[src/rtl/mem_bus_arbiter_if.sv]
// Bus bundle for the two-port memory arbiter: data port 0, fetch port 1,
// and the shared synchronous-RAM side.
interface mem_bus_arbiter_if;
  logic        Req0, We0, Ack0;
  logic [31:0] Addr0, WData0, RData0;
  logic        Req1, Ack1;
  logic [31:0] Addr1, RData1;
  logic        MemEn, MemWe;
  logic [31:0] MemAddr, MemWData, MemRData;
  logic        Err;

  modport slave (
    input  Req0, We0, Addr0, WData0, Req1, Addr1, MemRData,
    output RData0, Ack0, RData1, Ack1, MemEn, MemWe, MemAddr, MemWData, Err
  );

  modport master (
    output Req0, We0, Addr0, WData0, Req1, Addr1, MemRData,
    input  RData0, Ack0, RData1, Ack1, MemEn, MemWe, MemAddr, MemWData, Err
  );
endinterface

[src/rtl/mem_bus_arbiter.sv]
// Two-port arbiter onto one synchronous RAM: IDLE -> ACCESS -> RESP, one
// access per two cycles, data port favoured but bounded by MAX_CONSEC.
module mem_bus_arbiter #(
  parameter int MAX_CONSEC = 2
) (
  input  logic             clk,
  input  logic             rst,
  mem_bus_arbiter_if.slave bus
);
  typedef enum logic [1:0] {IDLE = 2'd0, ACCESS = 2'd1, RESP = 2'd2} state_e;

  typedef struct packed {
    logic        id;
    logic        we;
    logic [31:0] addr;
    logic [31:0] wdata;
  } req_t;

  localparam int            CW   = $clog2(MAX_CONSEC + 1);
  localparam logic [CW-1:0] CMAX = CW'(MAX_CONSEC);

  state_e        state_q, state_d;
  req_t          req_q, req_d;
  logic [CW-1:0] consec_q, consec_d;
  logic          gnt, gnt_id, misal;
  logic [31:0]   rdata;

  always_ff @(posedge clk or posedge rst) begin
    if (rst) begin
      state_q  <= IDLE;
      req_q    <= '0;
      consec_q <= '0;
    end else begin
      state_q  <= state_d;
      req_q    <= req_d;
      consec_q <= consec_d;
    end
  end

  // Arbitration runs in IDLE and RESP so a waiting request chains straight
  // into the next ACCESS without an idle bubble.
  assign gnt    = (state_q != ACCESS) && (bus.Req0 || bus.Req1);
  assign gnt_id = bus.Req1 && (!bus.Req0 || consec_q == CMAX);

  always_comb begin
    state_d  = state_q;
    req_d    = req_q;
    consec_d = consec_q;
    unique case (state_q)
      ACCESS:  state_d = RESP;
      default: state_d = gnt ? ACCESS : IDLE;
    endcase
    if (gnt) begin
      req_d.id    = gnt_id;
      req_d.we    = gnt_id ? 1'b0 : bus.We0;
      req_d.addr  = gnt_id ? bus.Addr1 : bus.Addr0;
      req_d.wdata = gnt_id ? 32'h0 : bus.WData0;
    end
    if (!bus.Req1 || (gnt && gnt_id))
      consec_d = '0;
    else if (gnt && consec_q != CMAX)
      consec_d = consec_q + CW'(1);
  end

  // A misaligned access never reaches the RAM; it only reports Err on Ack.
  assign misal = req_q.addr[1:0] != 2'b00;
  assign rdata = (misal || req_q.we) ? 32'h0 : bus.MemRData;

  always_comb begin
    bus.MemEn    = 1'b0;
    bus.MemWe    = 1'b0;
    bus.MemAddr  = 32'h0;
    bus.MemWData = 32'h0;
    bus.Ack0     = 1'b0;
    bus.Ack1     = 1'b0;
    bus.Err      = 1'b0;
    bus.RData0   = 32'h0;
    bus.RData1   = 32'h0;
    case (state_q)
      ACCESS: begin
        bus.MemEn    = !misal;
        bus.MemWe    = req_q.we && !misal;
        bus.MemAddr  = req_q.addr;
        bus.MemWData = req_q.wdata;
      end
      RESP: begin
        bus.Ack0   = !req_q.id;
        bus.Ack1   = req_q.id;
        bus.Err    = misal;
        bus.RData0 = req_q.id ? 32'h0 : rdata;
        bus.RData1 = req_q.id ? rdata : 32'h0;
      end
      default: ;
    endcase
  end
endmodule

[src/flat_wrapper.sv]
// flat-port wrapper written by rule: the top's interface ports become plain ports
module mem_bus_arbiter_flat 
#(
  parameter int MAX_CONSEC = 2
)
  (clk, rst, bus_Req0, bus_We0, bus_Addr0, bus_WData0, bus_Req1, bus_Addr1, bus_MemRData, bus_RData0, bus_Ack0, bus_RData1, bus_Ack1, bus_MemEn, bus_MemWe, bus_MemAddr, bus_MemWData, bus_Err);
  mem_bus_arbiter_if bus_i ();
  input  logic clk;
  input  logic rst;
  input wire logic [$bits(bus_i.Req0)-1:0] bus_Req0;
  input wire logic [$bits(bus_i.We0)-1:0] bus_We0;
  input wire logic [$bits(bus_i.Addr0)-1:0] bus_Addr0;
  input wire logic [$bits(bus_i.WData0)-1:0] bus_WData0;
  input wire logic [$bits(bus_i.Req1)-1:0] bus_Req1;
  input wire logic [$bits(bus_i.Addr1)-1:0] bus_Addr1;
  input wire logic [$bits(bus_i.MemRData)-1:0] bus_MemRData;
  output wire logic [$bits(bus_i.RData0)-1:0] bus_RData0;
  output wire logic [$bits(bus_i.Ack0)-1:0] bus_Ack0;
  output wire logic [$bits(bus_i.RData1)-1:0] bus_RData1;
  output wire logic [$bits(bus_i.Ack1)-1:0] bus_Ack1;
  output wire logic [$bits(bus_i.MemEn)-1:0] bus_MemEn;
  output wire logic [$bits(bus_i.MemWe)-1:0] bus_MemWe;
  output wire logic [$bits(bus_i.MemAddr)-1:0] bus_MemAddr;
  output wire logic [$bits(bus_i.MemWData)-1:0] bus_MemWData;
  output wire logic [$bits(bus_i.Err)-1:0] bus_Err;
  assign bus_i.Req0 = bus_Req0;
  assign bus_i.We0 = bus_We0;
  assign bus_i.Addr0 = bus_Addr0;
  assign bus_i.WData0 = bus_WData0;
  assign bus_i.Req1 = bus_Req1;
  assign bus_i.Addr1 = bus_Addr1;
  assign bus_i.MemRData = bus_MemRData;
  assign bus_RData0 = bus_i.RData0;
  assign bus_Ack0 = bus_i.Ack0;
  assign bus_RData1 = bus_i.RData1;
  assign bus_Ack1 = bus_i.Ack1;
  assign bus_MemEn = bus_i.MemEn;
  assign bus_MemWe = bus_i.MemWe;
  assign bus_MemAddr = bus_i.MemAddr;
  assign bus_MemWData = bus_i.MemWData;
  assign bus_Err = bus_i.Err;
  mem_bus_arbiter #(.MAX_CONSEC(MAX_CONSEC)) u_core (.clk(clk), .rst(rst), .bus(bus_i));
endmodule
[config.mk]
export PLATFORM = asap7
export DESIGN_NAME = mem_bus_arbiter_flat
export DESIGN_NICKNAME = d
export VERILOG_FILES = /design/src/rtl/mem_bus_arbiter_if.sv /design/src/rtl/mem_bus_arbiter.sv /design/src/flat_wrapper.sv
export SDC_FILE = /design/constraint.sdc
export NUM_CORES = 1
export LEC_CHECK = 0
export BUFFER_PORTS_ARGS = -buffer_cell BUFx2_ASAP7_75t_R
export CAP_MARGIN = 25
export CORE_MARGIN = 1
export CORE_UTILIZATION = 40
export CORNER = TC
export DETAILED_ROUTE_END_ITERATION = 8
export GPL_TIMING_DRIVEN = 0
export HOLD_SLACK_MARGIN = 12.0
export PLACE_DENSITY = 0.72
export SLEW_MARGIN = 20
export SYNTH_ARGS = -nofsm -noshare
export SYNTH_HDL_FRONTEND = slang
export SYNTH_SLANG_ARGS = --single-unit
[constraint.sdc]
# times in ps, capacitances in fF
create_clock -name clk -period 420 [get_ports clk]
set_input_delay 42 -clock clk [delete_from_list [all_inputs] [get_ports clk]]
set_output_delay 42 -clock clk [all_outputs]
set_load 1 [all_outputs]
# Word-level counts from Yosys, hierarchy flattened
# Cells that the tools add are included.
totals:
  input_bits: 133
  output_inout_bits: 133
  ff_bits: 70
op_classes:
  n_mux: 19
  reduce_logical: 15
  n_eq_ne: 5
  add_sub_neg: 1
ops:
  columns: ["cell", "n"]
  rows:
  - ["32-bit two-way mux", 9]
  - ["1-bit two-way mux", 7]
  - ["2-bit two-way mux", 3]
  - ["1-bit logical AND", 5]
  - ["2-bit equality test, second input constant", 2]
  - ["1-bit zero test", 4]
  - ["1-bit logical OR", 4]
  - ["2-bit nonzero test", 2]
  - ["2-bit by 1-bit adder with 2-bit output, second input constant", 1]
  - ["2-bit by 1-bit equality test with 1-bit output, second input constant", 1]
  - ["2-bit by 1-bit inequality test with 1-bit output, second input constant", 1]
  - ["2-bit inequality test, second input constant", 1]

# Logic depth before layout (Yosys ltp)
logic_depth:
  depth_word: 6
  mapped_depth: 8
  depth_no_buf: 5

# Least setup slack after synthesis
# OpenSTA, ideal clock, no wires.
synth_timing:
  path_kind: "register -> output"
  from: "reg u_core.state_q[1]"
  to: "out bus_RData0[10]"
  slack_ps: 162.8
  path_stages_with_launch: 6
  arrival_time_ps: 215.2
  path_cell_list: "DFFASRHQNx1 INVx1 AND3x1 AND4x1 BUFx3 AND2x2"
synth_via:
  elab_chain_len: 2
synth_rtl:
  columns: ["element", "line_no", "text"]
  rows:
  - ["start, declared", "mem_bus_arbiter.sv:22", "state_e state_q, state_d;"]
  - ["start signal, assigned", "mem_bus_arbiter.sv:34", "state_q <= state_d;"]
  - ["2-bit equality test", "mem_bus_arbiter.sv:79", "case (state_q)"]
  - ["32-bit two-way mux", "mem_bus_arbiter.sv:79", null]
  - ["end, declared", "flat_wrapper.sv:17", "output wire logic [$bits(bus_i.RData0)-1:0] bus_RData0;"]
# Every way passes these cells.

# Worst setup path in the final report
layout_timing:
  from: "reg u_core.state_q[1]"
  to: "out bus_MemAddr[25]"
layout_via:
  elab_chain_len: 2
layout_rtl:
  columns: ["element", "line_no", "text"]
  rows:
  - ["2-bit by 1-bit equality test with 1-bit output", "mem_bus_arbiter.sv:79", null]
  - ["32-bit two-way mux", "mem_bus_arbiter.sv:79", null]
  - ["end, declared", "flat_wrapper.sv:23", "output wire logic [$bits(bus_i.MemAddr)-1:0] bus_MemAddr;"]
# Every way passes these cells.

==> metrics <==
Clock Latency Late Sink=61 ps; register area share after synthesis=0.412; post-synth top area cell=DFFASRHQNx1; cell repeated most along the worst path=BUFx2; M3 GRT Util=0.203; multi-input logic area=between 30 and 40 um^2; worst clock skew=roughly 3.2 ps; I/O pin count=between 200 and 300; Rows=46; crit-path cells=NAND2x1 > BUFx2 > BUFx2 > NOR2x1 > BUFx2; Setup Viol. Count Final=0; Lkg Pwr=0.0777 uW; Die Wd=approximately 15 um; Final Net Count=a little under 1,000; Clk pwr share=0.143; area share of the largest cell type after synthesis=0.412; die area=~220 um^2; P_sw=around 420 uW; ANT nets after route=0; Routed WL=about 1900 um; initial core utilization=0.411; Detailed Routing Iterations Pass 1=3; max_cap viols=0; final worst slack=around 42 ps; first-pass GRT wire length=slightly below 3000 um; Largest stage delay, worst path=about 79 ps; most frequent cells after synthesis=DFFASRHQNx1 (70), AND2x2 (66), NAND2x1 (65), NOR2x1 (65), OA211x2 (33); CTS tree=done; Max VDD drop=around 3.7 mV; largest net degree at the start of global routing=31; WS Path Type=flip-flop to output pin; DR iter-0 viols=70; Slew Limit Fails=0; CP Capture Type=output pin; leading register cell type out of synthesis=DFFASRHQNx1; Yosys cell types=23; Internal Pwr Total=around 660 uW; Reg power frac=0.387; Gate power share=0.470; Vias/cell=about 6; I/O Buffers=between 200 and 300; Worst-Margin Slew=slightly below 70 ps; CTS buffer count=9; Layout area overhead=47.0%; Area contributors post-synth=DFFASRHQNx1 (41%), AND2x2 (9.0%), NAND2x1 (8.8%), NOR2x1 (8.8%), OAI22x1 (7.2%); H-tree level count=3; post-placement setup slack=between 100 and 150 ps; Die Y=around 15 um; M4 GRT Util=0.0452; diodes inserted=0; drt drc=0; vias in the first global route=roughly 5,800; Worst Path Arrival=336 ps; Max Freq=about 2.6 GHz; crit-path max FO=10; busiest grt layer=M2; worst min-delay path class=input port to flip-flop; Fill cells=approximately 830; vias=between 5,000 and 6,000; Required @ worst endpoint=between 300 and 400 ps; delay-heaviest family, CP=buffers and inverters; area of all sequential standard cells=26.5 um^2; fraction of registers with async set/reset=1.00; Core Area=between 150 and 200 um^2; Final TNS setup=0 ps; FF+latch count, synth=70; share of layout cells above drive strength 1=0.587; status=completed; GR Overflow Total=0; final hold viol count=0; CP bufs+invs=3; GR Util All Layers=0.106; PD cells=11,400 mW/mm^2; Post-Synthesis Cell Area=64.5 um^2; Clock Pin Slew Worst Setup and Hold Paths=23 ps; CTS sink cnt=70; minimum clock period=378 ps; top-count cell post-synth=DFFASRHQNx1; Cells after Synth=between 400 and 500; detailed placement HPWL=1550 um; Hold WS=~17 ps; Max clock buf depth=2; GPL Wtd Cong=between 0.5 and 0.6; RSZ-0062 raised after global routing=false; final worst path period share=0.900; WL per Instance=2.01 um; highest-delay cell along the critical path=DFFASRHQNx1; Synth warnings=1; startpoint types=flip-flop; GR Util M2=0.233; Syn Area/Cell=between 0.1 and 0.15 um^2; Sw Ratio=0.388; clock root cell=BUFx4; slew margin rel.=0.790
-- layout make-up --
class | count | area share
multi-input combinational | 341 | 0.353
inverter | 10 | 0.00539
clock buffer | 15 | 0.0206
clock inverter | 1 | 0.000770
sequential | 70 | 0.280
tie | 70 | 0.0323
timing repair buffer | 302 | 0.238
buffer | 43 | 0.0419
tap | 92 | 0.0283
-- worst paths after layout --
check / from / end / slack [ps] / cells after the start
worst max register to register: u_core.state_q[0] / u_core.req_q[14] / 162 / 7
worst min-delay path: bus_WData0[18] / u_core.req_q[18] / 17 / 4
worst min register to register: u_core.req_q[28] / u_core.req_q[28] / 58 / 1
min in group asynchronous: rst / u_core.req_q[13] / 18 / 4
max in group asynchronous: rst / u_core.req_q[45] / 307 / 6
worst max-delay path: u_core.state_q[1] / bus_MemAddr[25] / 42 / 5
-- cell usage in the layout (no fill, tap or decap), drive strengths merged --
master,synthesis,routed
INV,10,11
AOI211,1,1
AO32,1,1
OR4,32,32
OR2,32,32
OA21,3,3
OAI22,32,32
OA211,33,33
DFFASRHQN,70,70
AND3,4,4
TIEHI,1,70
AO21,1,1
NAND2,65,65
AND2,66,66
AO22,1,1
NOR2,65,65
BUF,43,360
OAI21,1,1
AND4,4,4
-- timing repair --
action | 4_1_cts | 5_1_grt
setup buffers | 0 | 0
hold buffers | 35 | 0
hold endpoints to repair | 48 | 0
gates resized for setup | 0 | 0
-- cells by family after synthesis --
family,Yosys count,synth area share
AOI/OAI and AO/OA,73,0.147
buffers and inverters,53,0.0690
DFF,70,0.412
other,1,0.000679
and+or+nand+nor,268,0.372
-- metrics by stage --
stage / area, um^2 / power (uW) / std cells / utilization
after global placement: 89.5 / 920 / 891 / 0.570
after CTS: 94.7 / 1090 / 944 / 0.604
after global routing: 94.7 / 1120 / 944 / 0.604
after detailed placement: 90.1 / 929 / 893 / 0.574
after floorplan: 67.5 / 774 / 534 / -
final: 94.7 / 1080 / 944 / 0.604
-- sequential cells by signal, summed over array words and instances (netlist names) --
name             cells
u_core.req_q        66
u_core.consec_q      2
u_core.state_q       2
-- power by group through the flow --
stage | clock, uW | sequential [uW] | combinational [uW]
detailed placement | 0 | 424 | 505
floorplan | 0 | 414 | 360
global route | 163 | 425 | 534
finish | 155 | 419 | 508
global placement | 0 | 422 | 498
CTS | 157 | 419 | 511
-- worst reg2reg max path, delay by kind of cell (launching register included) --
family / cells / stage delay, ps
DFF: 1 / 70
AOI/OAI and AO/OA: 2 / 51
buffers and inverters: 5 / 118
-- layer usage --
metal	routed length (um)	vias up
M2	667	2975
M3	854	461
M5	109	0
M4	264	111
M6	0	0
M1	-	2256
M7	0	-
Note: power is estimated with default switching activity, not from simulation.
